$ cat config.mk
export PLATFORM = asap7
export DESIGN_NAME = serdes_deserializer
export DESIGN_NICKNAME = d
export VERILOG_FILES = /design/src/rtl/serdes_deserializer_pkg.sv /design/src/rtl/deser_shift_reg.sv /design/src/rtl/serdes_deserializer.sv
export SDC_FILE = /design/constraint.sdc
export NUM_CORES = 1
export LEC_CHECK = 0
export BUFFER_PORTS_ARGS = -buffer_cell BUFx2_ASAP7_75t_R
export CELL_PAD_IN_SITES_DETAIL_PLACEMENT = 1
export CELL_PAD_IN_SITES_GLOBAL_PLACEMENT = 2
export CORE_MARGIN = 3
export CORE_UTILIZATION = 43
export CORNER = BC
export CTS_CLUSTER_SIZE = 30
export DETAILED_ROUTE_END_ITERATION = 8
export PLACE_DENSITY = 0.95
export REMOVE_ABC_BUFFERS = 1
export SLEW_MARGIN = 15
export SYNTH_ARGS = -nofsm -noshare
export SYNTH_HDL_FRONTEND = slang
export SYNTH_SLANG_ARGS = --single-unit
$ cat constraint.sdc
# times in ps, capacitances in fF
create_clock -name clk -period 635 [get_ports clk]
set_clock_uncertainty 20 [all_clocks]
set_input_delay 63.5 -clock clk [delete_from_list [all_inputs] [get_ports clk]]
set_output_delay 63.5 -clock clk [all_outputs]
set_load 2 [all_outputs]
$ cat src/rtl/serdes_deserializer_pkg.sv
// Shared definitions for the SERDES receive path: state encodings,
// the default sync pattern (common with the serializer) and a counter
// width helper.
package serdes_deserializer_pkg;

  typedef enum logic [1:0] {
    ST_HUNT   = 2'd0,
    ST_VERIFY = 2'd1,
    ST_LOCKED = 2'd2
  } state_e;

  localparam logic [7:0] SYNC_WORD_DEFAULT = 8'hBC;

  // Bits needed to hold values 0..limit; never less than one bit.
  function automatic int unsigned cnt_w(input int unsigned limit);
    return (limit < 2) ? 1 : $clog2(limit + 1);
  endfunction

endpackage

$ cat src/rtl/deser_shift_reg.sv
// MSB-first serial-to-parallel shift register. Presents the candidate
// word (stored history plus the incoming bit) and a combinational flag
// that is high when that candidate equals the sync pattern.
module deser_shift_reg
  import serdes_deserializer_pkg::*;
#(
  parameter int              WIDTH     = 8,
  parameter logic [WIDTH-1:0] SYNC_WORD = WIDTH'(SYNC_WORD_DEFAULT)
) (
  input  logic             clk_i,
  input  logic             rst_i,
  input  logic             bit_valid_i,
  input  logic             sdata_i,
  output logic [WIDTH-1:0] cand_o,
  output logic             sync_hit_o
);

  // Only WIDTH-1 bits of history are needed; the newest bit comes from sdata_i.
  logic [WIDTH-2:0] shreg_q;

  assign cand_o     = {shreg_q, sdata_i};
  assign sync_hit_o = (cand_o == SYNC_WORD);

  // Shift in one bit per qualified strobe; hold otherwise.
  always_ff @(posedge clk_i or posedge rst_i) begin
    if (rst_i) begin
      shreg_q <= '0;
    end else if (bit_valid_i) begin
      shreg_q <= cand_o[WIDTH-2:0];
    end
  end

endmodule

$ cat src/rtl/serdes_deserializer.sv
// Receive end of the SERDES link: hunts for the sync word bit by bit,
// verifies alignment over several frames, then emits payload words.
// Repeated sync-slot misses while locked drop the link back to hunting.
module serdes_deserializer
  import serdes_deserializer_pkg::*;
#(
  parameter int               WIDTH         = 8,
  parameter logic [WIDTH-1:0] SYNC_WORD     = WIDTH'(SYNC_WORD_DEFAULT),
  parameter int               PAYLOAD_WORDS = 4,
  parameter int               LOCK_COUNT    = 2,
  parameter int               MISS_LIMIT    = 3
) (
  input  logic             clk,
  input  logic             rst,
  input  logic             sdata,
  input  logic             bit_valid,
  output logic [WIDTH-1:0] data_out,
  output logic             data_valid,
  output logic             frame_start,
  output logic             locked,
  output logic             sync_err,
  output logic [1:0]       state
);

  localparam int BC_W  = cnt_w(WIDTH - 1);
  localparam int IDX_W = cnt_w(PAYLOAD_WORDS);
  localparam int GC_W  = cnt_w(LOCK_COUNT);
  localparam int MC_W  = cnt_w(MISS_LIMIT);

  localparam logic [BC_W-1:0]  BIT_LAST  = BC_W'(WIDTH - 1);
  localparam logic [IDX_W-1:0] IDX_LAST  = IDX_W'(PAYLOAD_WORDS);
  localparam logic [GC_W-1:0]  GOOD_LAST = GC_W'(LOCK_COUNT - 1);
  localparam logic [MC_W-1:0]  MISS_LAST = MC_W'(MISS_LIMIT - 1);

  logic [WIDTH-1:0] cand;
  logic             sync_hit;

  state_e           state_q, state_d;
  logic [BC_W-1:0]  bit_cnt_q, bit_cnt_d;
  logic [IDX_W-1:0] word_idx_q, word_idx_d;
  logic [GC_W-1:0]  good_cnt_q, good_cnt_d;
  logic [MC_W-1:0]  miss_cnt_q, miss_cnt_d;
  logic [WIDTH-1:0] data_out_q, data_out_d;
  logic             data_valid_q, data_valid_d;
  logic             frame_start_q, frame_start_d;
  logic             locked_q, locked_d;
  logic             sync_err_q, sync_err_d;

  logic             word_done;
  logic [IDX_W-1:0] idx_next;

  deser_shift_reg #(
    .WIDTH     (WIDTH),
    .SYNC_WORD (SYNC_WORD)
  ) u_shift (
    .clk_i       (clk),
    .rst_i       (rst),
    .bit_valid_i (bit_valid),
    .sdata_i     (sdata),
    .cand_o      (cand),
    .sync_hit_o  (sync_hit)
  );

  assign word_done = (bit_cnt_q == BIT_LAST);
  assign idx_next  = (word_idx_q >= IDX_LAST) ? '0 : word_idx_q + IDX_W'(1);

  // Next-state, counter and output decode; pulses default low every cycle.
  always_comb begin
    state_d       = state_q;
    bit_cnt_d     = bit_cnt_q;
    word_idx_d    = word_idx_q;
    good_cnt_d    = good_cnt_q;
    miss_cnt_d    = miss_cnt_q;
    data_out_d    = data_out_q;
    data_valid_d  = 1'b0;
    frame_start_d = 1'b0;
    sync_err_d    = 1'b0;

    if (bit_valid) begin
      unique case (state_q)
        ST_HUNT: begin
          if (sync_hit) begin
            bit_cnt_d  = '0;
            word_idx_d = IDX_W'(1);
            if (LOCK_COUNT == 1) begin
              state_d    = ST_LOCKED;
              miss_cnt_d = '0;
            end else begin
              state_d    = ST_VERIFY;
              good_cnt_d = GC_W'(1);
            end
          end
        end

        ST_VERIFY: begin
          if (word_done) begin
            bit_cnt_d  = '0;
            word_idx_d = idx_next;
            if (word_idx_q == '0) begin
              if (sync_hit) begin
                if (good_cnt_q >= GOOD_LAST) begin
                  state_d    = ST_LOCKED;
                  miss_cnt_d = '0;
                  good_cnt_d = '0;
                end else begin
                  good_cnt_d = good_cnt_q + GC_W'(1);
                end
              end else begin
                // Misaligned: keep the shift history so hunting resumes sliding.
                state_d    = ST_HUNT;
                good_cnt_d = '0;
              end
            end
          end else begin
            bit_cnt_d = bit_cnt_q + BC_W'(1);
          end
        end

        ST_LOCKED: begin
          if (word_done) begin
            bit_cnt_d  = '0;
            word_idx_d = idx_next;
            if (word_idx_q != '0) begin
              data_out_d    = cand;
              data_valid_d  = 1'b1;
              frame_start_d = (word_idx_q == IDX_W'(1));
            end else if (sync_hit) begin
              miss_cnt_d = '0;
            end else begin
              // Flywheel through isolated misses; give up after MISS_LIMIT in a row.
              sync_err_d = 1'b1;
              if (miss_cnt_q >= MISS_LAST) begin
                state_d    = ST_HUNT;
                miss_cnt_d = '0;
              end else begin
                miss_cnt_d = miss_cnt_q + MC_W'(1);
              end
            end
          end else begin
            bit_cnt_d = bit_cnt_q + BC_W'(1);
          end
        end

        default: begin
          state_d = ST_HUNT;
        end
      endcase
    end

    locked_d = (state_d == ST_LOCKED);
  end

  // State, counters and registered outputs; async reset clears everything.
  always_ff @(posedge clk or posedge rst) begin
    if (rst) begin
      state_q       <= ST_HUNT;
      bit_cnt_q     <= '0;
      word_idx_q    <= '0;
      good_cnt_q    <= '0;
      miss_cnt_q    <= '0;
      data_out_q    <= '0;
      data_valid_q  <= 1'b0;
      frame_start_q <= 1'b0;
      locked_q      <= 1'b0;
      sync_err_q    <= 1'b0;
    end else begin
      state_q       <= state_d;
      bit_cnt_q     <= bit_cnt_d;
      word_idx_q    <= word_idx_d;
      good_cnt_q    <= good_cnt_d;
      miss_cnt_q    <= miss_cnt_d;
      data_out_q    <= data_out_d;
      data_valid_q  <= data_valid_d;
      frame_start_q <= frame_start_d;
      locked_q      <= locked_d;
      sync_err_q    <= sync_err_d;
    end
  end

  assign data_out    = data_out_q;
  assign data_valid  = data_valid_q;
  assign frame_start = frame_start_q;
  assign locked      = locked_q;
  assign sync_err    = sync_err_q;
  assign state       = state_q;

endmodule

==> results.tsv, run 1 <==
metric	value	unit
CP required	552	ps
number of global-route vias before repair	1368	
routed length on M2	174	um
Post-synth ARST share	100	%
Ys Warns	1	
count of mapped cells out of synthesis	151	
H-tree level count	2	
number of gates given a new drive strength after cts	0	
count of antenna diodes in the layout	0	
type of element capturing the critical path	output port	
Fill cells	349	
total of hold buffers inserted after clock tree synthesis	0	
main area contributors after synthesis	DFFASRHQNx1 52%, OA21x2 9.3%, NAND2x1 6.3%, INVx1 6.0%, AO21x1 3.6%	
worst hold slack	21.9	ps
most used standard cells in the synthesized netlist	30 x DFFASRHQNx1, 30 x INVx1, 20 x OA21x2, 16 x NAND2x1, 9 x AO21x1	
worst-skew pair later-pin latency	36	ps
portion of synthesized cell area occupied by the leading cell type	51.6	%
PwrDens	6040	mW/mm2
Routed WL per cell	1.63	um
share of final-layout standard cells stronger than drive strength 1	30.0	%
post-layout net count	203	
Setup-failing EPs final	0	
flip-flop and latch count after synthesis	30	
routability cong.	0.495	
Detailed Routing Iterations Pass 1	2	
overall die area	173	um2
number of distinct library cell variants in the gate-level netlist after synthesis	29	
share of the cycle needed by the critical path after routing	36.4	%
number of primary I/O pins	18	
total number of placement rows	25	
combinational share of power	19.1	%
Sinks on Clock Net	30	
Static Leakage	12.2	nW
RSZ-0062 raised after global routing	no	
data arrival at the endpoint of the critical path	147	ps
CTS tree	done	
largest net degree at the start of global routing	31	
Switching Power	0.0000503	W
Layout Cells excl Fill	250	
routed length on M3	192	um
post-route DRC violation count	0	
top fanout value on the critical path	9	
clock network fraction of total power	33.9	%
highest attainable clock frequency	4.33	GHz
cell taking the most area after synthesis	DFFASRHQNx1	
number of buffers inserted to repair setup after CTS	0	
combined area of all synthesized cells	22.0	um2
Most used DFF post-synth	DFFASRHQNx1	
detailed-route via count	1436	
sum of net half-perimeters after detailed placement	313	um
effective utilization at floorplan	45.8	%
number of buffers inserted by port buffering	17	
Clk pin slew, worst setup/hold paths	21	ps
Maximum Capacitance Violations	0	
CTS buffer count	5	
Max-slew headroom	41.9	%
DR iter-0 viols	43	
remaining global-route overflow	0	
Global Route Usage Sum	2.88	%
count of pins over their slew limit	0	
startpoint-to-endpoint class of the critical path	register to output port	
sequential-to-total area share from yosys stat	51.6	%
core region area	48.1	um2
vias per cell	5.74	
transition time at the pin with the least slew margin	186	ps
share of power burned in registers	47.1	%
setup total negative slack	0	ps
run status	finished, final reports clean	
Die Span Y	13.2	um
global-route wire length before repair	653	um
final count of hold timing violations	0	
buffer depth of the longest clock path	2	
library cell used as clock root buffer	BUFx2	
Detail Route M4 WL	35	um
final critical path time including I/O delays and setup	231	ps
Switching Share	31.8	%
Critical Path Source Type	register	
instance count after placement with tap cells included	242	
Total Routed Length	408	um
final cell utilization of the core	54.4	%
worst hold path class	primary input to register	
register-to-register setup slack	411	ps
horizontal extent of the die	13.2	um
mean instance size in the synthesized netlist	0.146	um2
Internal Power	0.000108	W
area growth from synthesis to layout	18.8	%
maximum vdd drop	0.00129	V
Post-DRT Antenna Nets	0	
power by group through the flow:
stage / clock network [W] / logic, W / registers (W)
CTS: 0.0000544 / 0.0000302 / 0.0000745
global placement: 0 / 0.0000294 / 0.0000758
finish: 0.0000536 / 0.0000302 / 0.0000744
global route: 0.0000564 / 0.0000319 / 0.0000751
detailed placement: 0 / 0.0000301 / 0.0000761
floorplan: 0 / 0.0000246 / 0.0000748
critical path, stage by stage, from the launching register on:
cell,delay (ps)
DFFASRHQNx1,68
INVx1,22
BUFx2,20
cells by family (layout without fill, tap and decap cells):
logic type | count (synthesis) | after routing | synth area share [%]
buffers and inverters | 36 | 56 | 9.26
flip-flops | 30 | 30 | 51.6
AND/OR/NAND/NOR | 44 | 44 | 19.1
other | 1 | 30 | 0.198
AO/OA/AOI/OAI | 40 | 40 | 19.8
routing by layer:
metal / vias up / global-route usage (%) / part of all wire, %
M3: 59 / 5.17 / 47
M2: 803 / 6.48 / 43
M5: 0 / 0.617 / 1.2
M7: - / 0 / 0
M6: 0 / 0 / 0
M4: 10 / 1.75 / 8.6
M1: 564 / - / -
layout make-up:
class                      count  area, um2  area share, %
multi-input combinational     84       8.59           32.8
inverter                      31       1.37           5.23
sequential                    30       11.4           43.4
tap                           50       1.46           5.57
clock buffer                   8      0.846           3.23
tie                           30       1.31           5.01
timing repair buffer          17       1.24           4.73
layout by cell type, fill, tap and decap left out:
| cell | instances |
|---|---|
| AND2x2 | 5 |
| AND3x1 | 4 |
| AND4x1 | 3 |
| AND4x2 | 1 |
| AND5x1 | 3 |
| AO21x1 | 9 |
| AO221x2 | 1 |
| AOI211x1 | 1 |
| AOI21x1 | 2 |
| BUFx12 | 1 |
| BUFx2 | 23 |
| BUFx8 | 1 |
| DFFASRHQNx1 | 30 |
| INVx1 | 30 |
| INVx2 | 1 |
| NAND2x1 | 16 |
| NOR2x1 | 3 |
| NOR3x1 | 1 |
| OA211x2 | 2 |
| OA21x2 | 20 |
| OA31x2 | 1 |
| OAI21x1 | 2 |
| OAI22x1 | 2 |
| OR2x2 | 3 |
| OR4x1 | 2 |
| OR5x1 | 2 |
| OR5x2 | 1 |
| TIEHIx1 | 30 |
registers in the layout, summed over array words and instances (netlist names):
signal	count
frame_start	1
u_shift.shreg_q	7
data_valid	1
data_out	8
sync_err	1
good_cnt_q	1
miss_cnt_q	2
state	2
bit_cnt_q	3
locked	1
word_idx_q	3
path summary, 6_finish.rpt:
path | from | endpoint | cells past startpoint
max | state[0] | state[0] | 2
min | sdata | u_shift.shreg_q[0] | 2
max reg2reg | u_shift.shreg_q[2] | state[1] | 5
min reg2reg | miss_cnt_q[1] | miss_cnt_q[1] | 1
max in group asynchronous | rst | u_shift.shreg_q[2] | 2
min in group asynchronous | rst | frame_start | 2
metrics by stage:
step / instance area, um2 / total power (W) / setup WS [ps]
floorplan: 22.6 / 0.0000994 / 426
global placement: 25.3 / 0.000105 / 379
detailed placement: 25.3 / 0.000106 / 374
CTS: 26.2 / 0.000159 / 403
global route: 26.2 / 0.000163 / 397
finish: 26.2 / 0.000158 / 404
No activity file was read; power rests on OpenSTA's default activity.
==> inputs of run 2 (changes only) <==
Settings changed: ABC_AREA set to 1, CORE_UTILIZATION 43 to 36, PLACE_DENSITY 0.95 to 0.86.
Clock period 635 ps to 211 ps, I/O delays scaled along.
==> run 2 against run 1 <==
Effect of this change: first-iteration DRC count shrank 42%; non-clock buffer count grew 22; global-route usage is 0.12 points higher; critical endpoint is now locked; highest routed layer unchanged.
==> results.tsv, run 2 <==
metric	value	unit
routability cong.	0.514	
Hold Startpoint	bit_valid	
Layout Cells excl Fill	307	
PwrDens	28400	mW/mm2
horizontal extent of the die	14.3	um
Sinks on Clock Net	30	
worst-skew pair later-pin latency	38	ps
adder and majority gate portion of the synthesized area	0	%
worst hold path class	primary input to register	
highest attainable clock frequency	4.95	GHz
Global Route Usage Sum	3.00	%
share of the cycle needed by the critical path after routing	95.7	%
global-route wire length before repair	800	um
Max stage delay on crit path	52	ps
detailed-route via count	1590	
Static Leakage	14.5	nW
Switching Power	0.000355	W
Top cell by count, worst path	NOR2x1	
portion of synthesized cell area occupied by the leading cell type	45.9	%
count of mapped cells out of synthesis	177	
remaining global-route overflow	0	
worst hold slack	6.15	ps
DR iter-0 viols	25	
number of primary I/O pins	18	
max reg flops	8	
count of pins over their slew limit	0	
main area contributors after synthesis	DFFASRHQNx1 46%, NOR2x1 8.5%, OAI21x1 7.5%, INVx1 5.6%, NAND2x1 5.3%	
most common cell in the synthesized netlist	INVx1	
post-layout net count	252	
vias per cell	5.18	
count of antenna diodes in the layout	0	
Detailed Routing Iterations Pass 1	2	
post-synthesis simple-gate area fraction	27.0	%
effective utilization at floorplan	38.3	%
run status	finished, final reports clean	
combined area of all synthesized cells	24.8	um2
flip-flop and latch count after synthesis	30	
worst-path cell with the longest stage delay	DFFASRHQNx1	
number of gates given a new drive strength after cts	0	
data arrival at the endpoint of the critical path	206	ps
min setup slack post-route	9.12	ps
cells along the critical path	NOR2x2 > NAND2x1 > NOR2x1 > INVx1 > NOR2x1 > NOR2x1 > OAI21x1 > NOR2x1	
Ys Warns	1	
largest family of logic cells by synthesized area	simple AND/OR/NAND/NOR gates	
Clk pin slew, worst setup/hold paths	21	ps
clock network fraction of total power	18.8	%
complex-gate fraction of the synthesized area	17.1	%
Total Routed Length	471	um
number of distinct library cell variants in the gate-level netlist after synthesis	26	
mean instance size in the synthesized netlist	0.140	um2
share of power burned in registers	35.0	%
Critical Path Source Type	register	
final critical path time including I/O delays and setup	202	ps
cell taking the most area after synthesis	DFFASRHQNx1	
commonest non-fill, non-tap cell in the layout	INVx1	
final count of hold timing violations	0	
core region area	64.7	um2
Max-slew headroom	78.1	%
overall die area	204	um2
top library cells by usage in the layout, fill and taps aside	32 x INVx1, 30 x DFFASRHQNx1, 30 x TIEHIx1, 30 x BUFx2, 24 x NOR2x1	
startpoint-to-endpoint class of the critical path	register to register	
Setup-failing EPs final	0	
RSZ-0062 raised after global routing	no	
sum of net half-perimeters after detailed placement	369	um
sequential-to-total area share from yosys stat	45.9	%
H-tree level count	2	
Most used DFF post-synth	DFFASRHQNx1	
maximum vdd drop	0.00573	V
number of cells on the worst reg-to-reg path	8	
instance count after placement with tap cells included	290	
Die Span Y	14.3	um
number of buffers inserted by port buffering	17	
Switching Share	40.2	%
register-to-register setup slack	9	ps
Place WS	10.1	ps
area growth from synthesis to layout	25.6	%
Hold Path Sink	state[0]	
combinational share of power	46.2	%
most used standard cells in the synthesized netlist	32 x INVx1, 30 x DFFASRHQNx1, 24 x NOR2x1, 16 x OAI21x1, 15 x NAND2x1	
buffer depth of the longest clock path	2	
post-route DRC violation count	0	
top fanout value on the critical path	4	
post-detailed-placement cell area	29.6	um2
Internal Power	0.000528	W
largest net degree at the start of global routing	31	
CTS buffer count	5	
library cell used as clock root buffer	BUFx2	
CTS tree	done	
total number of placement rows	29	
Routed WL per cell	1.53	um
XOR/XNOR share of the synthesized area	0.647	%
transition time at the pin with the least slew margin	70.0	ps
number of global-route vias before repair	1665	
share of final-layout standard cells stronger than drive strength 1	28.5	%
final instance area	31.1	um2
setup total negative slack	0	ps
startpoint of the worst-slack reg-to-reg timing path	bit_cnt_q[0]	
Maximum Capacitance Violations	0	
Post-synth ARST share	100	%
worst reg2reg path endpoint	locked	
Post-DRT Antenna Nets	0	
CP required	215	ps
type of element capturing the critical path	register	
Worst Hold Path Cells	4	
run 2: changes by cell type after synthesis, moves of 3 or more:
cell | previous run | this run
NAND3x1 | 0 | 4
AOI21x1 | 2 | 10
OAI21x1 | 2 | 16
AND5x1 | 3 | 0
OA21x2 | 20 | 4
OR2x2 | 3 | 0
NOR2x1 | 3 | 24
NAND2x2 | 0 | 3
run 2: logic make-up (layout without fill, tap and decap cells):
| group | Yosys count | in the layout |
|---|---|---|
| compound gates | 39 | 39 |
| xor+xnor | 1 | 1 |
| buf+inv | 40 | 83 |
| flops | 30 | 30 |
| other cells | 1 | 30 |
| simple gates | 66 | 66 |
run 2: layer usage:
layer | wire length [um] | up-vias | track usage [%]
M1 | - | 656 | -
M2 | 199 | 878 | 6.37
M3 | 233 | 44 | 6.00
M4 | 27 | 12 | 1.36
M5 | 11 | 0 | 0.750
M6 | 0 | 0 | 0
M7 | 0 | - | 0
run 2: cell type report:
cell class,instances,area [um2]
clock buffer,7,0.773
clock inverter,1,0.0875
fill,458,33.5
inverter,36,1.72
multi-input combinational,106,11.1
sequential,30,11.4
tap,58,1.69
tie,30,1.31
timing repair buffer,39,3.11
run 2: power groups by stage:
stage | Clock (W) | Sequential, W | Combinational [W]
after global placement | 0 | 0.000315 | 0.000399
after global routing | 0.000177 | 0.000314 | 0.000435
after detailed placement | 0 | 0.000317 | 0.000403
final | 0.000166 | 0.000310 | 0.000408
after CTS | 0.000170 | 0.000311 | 0.000408
after floorplan | 0 | 0.000338 | 0.000281
run 2: what timing repair did:
action / in CTS / in global routing
endpoints found under the hold margin: 37 / 0
setup endpoints to repair: 0 / 2
hold buffers: 8 / 0
setup buffers: 0 / 1
run 2: worst max path at each step:
stage                  from          end  slack, ps  cells past startpoint
2_1_floorplan      state[0]  data_out[0]          9                      6
3_3_place_gp   bit_cnt_q[0]     state[1]         11                      8
3_5_place_dp   bit_cnt_q[0]     state[1]         10                      8
4_1_cts        bit_cnt_q[0]       locked          6                      8
5_1_grt        bit_cnt_q[0]     state[1]        0.7                      8
6_report       bit_cnt_q[0]       locked          9                      8
run 2: critical path: cells and delay by family, from the launching register on:
family | cells | cell delay (ps)
AOI/OAI and AO/OA | 1 | 10
buffers and inverters | 1 | 22
DFF | 1 | 52
and+or+nand+nor | 6 | 83
run 2: metrics by stage:
step | util, % | total power, W
2_1_floorplan | - | 0.000619
3_3_place_gp | 45.8 | 0.000715
3_5_place_dp | 45.8 | 0.000720
4_1_cts | 48.0 | 0.000889
5_1_grt | 48.1 | 0.000926
6_report | 48.1 | 0.000884
==> inputs of run 3 (changes only) <==
Settings changed: GPL_TIMING_DRIVEN set to 0.
==> run 3 against run 2 <==
Effect of this change: routed wire length fell by 3.4%; fmax fell by 0.45%; critical path depth fell by 1; global-route usage fell by 0.16 points; largest cell class unchanged; cell count fell by 2.3%; clock power barely moved; total power rose by 0.47%; via count fell by 0.94%; cell area fell by 1.4%; critical endpoint unchanged.
==> results.tsv, run 3 (synthesized netlist as in run 2, its figures left out) <==
metric	value	unit
run status	finished, final reports clean	
number of gates given a new drive strength after cts	0	
worst hold path class	primary input to register	
share of final-layout standard cells stronger than drive strength 1	26.4	%
Layout Cells excl Fill	300	
Clk pin slew, worst setup/hold paths	23	ps
register-to-register setup slack	8	ps
top fanout value on the critical path	5	
Post-DRT Antenna Nets	0	
library cell used as clock root buffer	BUFx2	
maximum vdd drop	0.00466	V
Top cell by count, worst path	NOR2x1	
routed length on M2	193	um
post-layout net count	245	
Sinks on Clock Net	30	
Die Span Y	14.3	um
worst-path cell with the longest stage delay	DFFASRHQNx1	
Critical Path Source Type	register	
instance count after placement with tap cells included	277	
Detail Route M4 WL	31	um
Detailed Routing Iterations Pass 1	2	
count of antenna diodes in the layout	0	
transition time at the pin with the least slew margin	188	ps
largest net degree at the start of global routing	31	
highest attainable clock frequency	4.93	GHz
routability cong.	0.508	
type of element capturing the critical path	register	
commonest non-fill, non-tap cell in the layout	INVx1	
top library cells by usage in the layout, fill and taps aside	32 x INVx1, 30 x DFFASRHQNx1, 30 x TIEHIx1, 26 x BUFx2, 24 x NOR2x1	
post-route DRC violation count	0	
Setup-failing EPs final	0	
remaining global-route overflow	0	
CP required	216	ps
PwrDens	28900	mW/mm2
routed length on M3	216	um
H-tree level count	2	
global-route wire length before repair	758	um
data arrival at the endpoint of the critical path	208	ps
setup total negative slack	0	ps
Static Leakage	14.5	nW
max reg flops	8	
Maximum Capacitance Violations	0	
area growth from synthesis to layout	23.9	%
number of global-route vias before repair	1521	
sum of net half-perimeters after detailed placement	342	um
overall die area	204	um2
total number of placement rows	29	
final critical path time including I/O delays and setup	203	ps
CTS buffer count	5	
Max-slew headroom	41.3	%
buffer depth of the longest clock path	2	
startpoint-to-endpoint class of the critical path	register to register	
Total Routed Length	455	um
number of primary I/O pins	18	
CTS tree	done	
DR iter-0 viols	39	
count of pins over their slew limit	0	
Global Route Usage Sum	2.84	%
vias per cell	5.25	
horizontal extent of the die	14.3	um
number of buffers inserted by port buffering	17	
cells along the critical path	NAND3x1 > NOR2x1 > INVx1 > NOR2x1 > NOR2x1 > OAI21x1 > NOR2x1	
effective utilization at floorplan	38.3	%
worst-skew pair later-pin latency	38	ps
min setup slack post-route	8.20	ps
Routed WL per cell	1.52	um
final count of hold timing violations	0	
Place WS	-5.77	ps
Max stage delay on crit path	57	ps
core region area	64.7	um2
share of the cycle needed by the critical path after routing	96.1	%
RSZ-0062 raised after global routing	yes	
detailed-route via count	1575	
run 3: changes by cell type in the layout (fill, tap and decap cells not counted), sizes merged:
cell  change
BUF       -7
run 3: cell type report:
| cell class | count | area [um2] |
|---|---|---|
| clock buffers | 7 | 0.773 |
| multi-input cells | 106 | 11.1 |
| flip-flops and latches | 30 | 11.4 |
| well taps | 58 | 1.69 |
| clock inverters | 1 | 0.0875 |
| inverters | 36 | 1.72 |
| repair buffers | 32 | 2.67 |
| tie cells | 30 | 1.31 |
| fillers | 456 | 34.0 |
run 3: worst max-delay path, delay by kind of cell (launching register included):
kind | cells | cell delay [ps]
buffers and inverters | 1 | 22
and+or+nand+nor | 5 | 80
DFF | 1 | 57
AOI/OAI and AO/OA | 1 | 10
run 3: power breakdown:
part	leakage (nW)	total, W	internal, W	switching (W)
logic	10.4	0.000399	0.000172	0.000227
registers	3.39	0.000320	0.000271	0.0000489
clock network	0.663	0.000169	0.0000879	0.0000807
run 3: repair_timing:
action,4_1_cts,5_1_grt
pin swaps,0,1
setup buffers,3,8
hold endpoints to repair,7,0
setup endpoints to repair,13,6
hold buffers,4,0
run 3: path summary, 6_finish.rpt:
check / from / to / depth (start not counted)
min in group asynchronous: rst / data_out[0] / 2
max in group asynchronous: rst / data_out[2] / 2
setup reg to reg: word_idx_q[2] / locked / 7
setup / recovery: word_idx_q[2] / locked / 7
hold / removal: bit_valid / sync_err / 3
hold reg to reg: u_shift.shreg_q[3] / data_out[4] / 1
run 3: metrics by stage:
| step | power [W] | hold slack (ps) | util (%) | cell area (um2) |
|---|---|---|---|---|
| final | 0.000888 | 6.25 | 47.5 | 30.7 |
| after global routing | 0.000929 | 5.84 | 47.5 | 30.7 |
| after CTS | 0.000871 | 5.52 | 46.3 | 29.9 |
| after detailed placement | 0.000688 | 19.4 | 43.9 | 28.4 |
| after global placement | 0.000683 | 18.6 | 43.9 | 28.4 |
| after floorplan | 0.000619 | 0.434 | - | 25.5 |
run 3: layer usage:
metal | vias to the layer above | share of wire [%] | GRT usage (%)
M1 | 642 | - | -
M2 | 871 | 42 | 6.26
M3 | 50 | 47 | 5.39
M4 | 12 | 6.8 | 1.25
M5 | 0 | 2.9 | 0.885
M6 | 0 | 0 | 0
M7 | - | 0 | 0
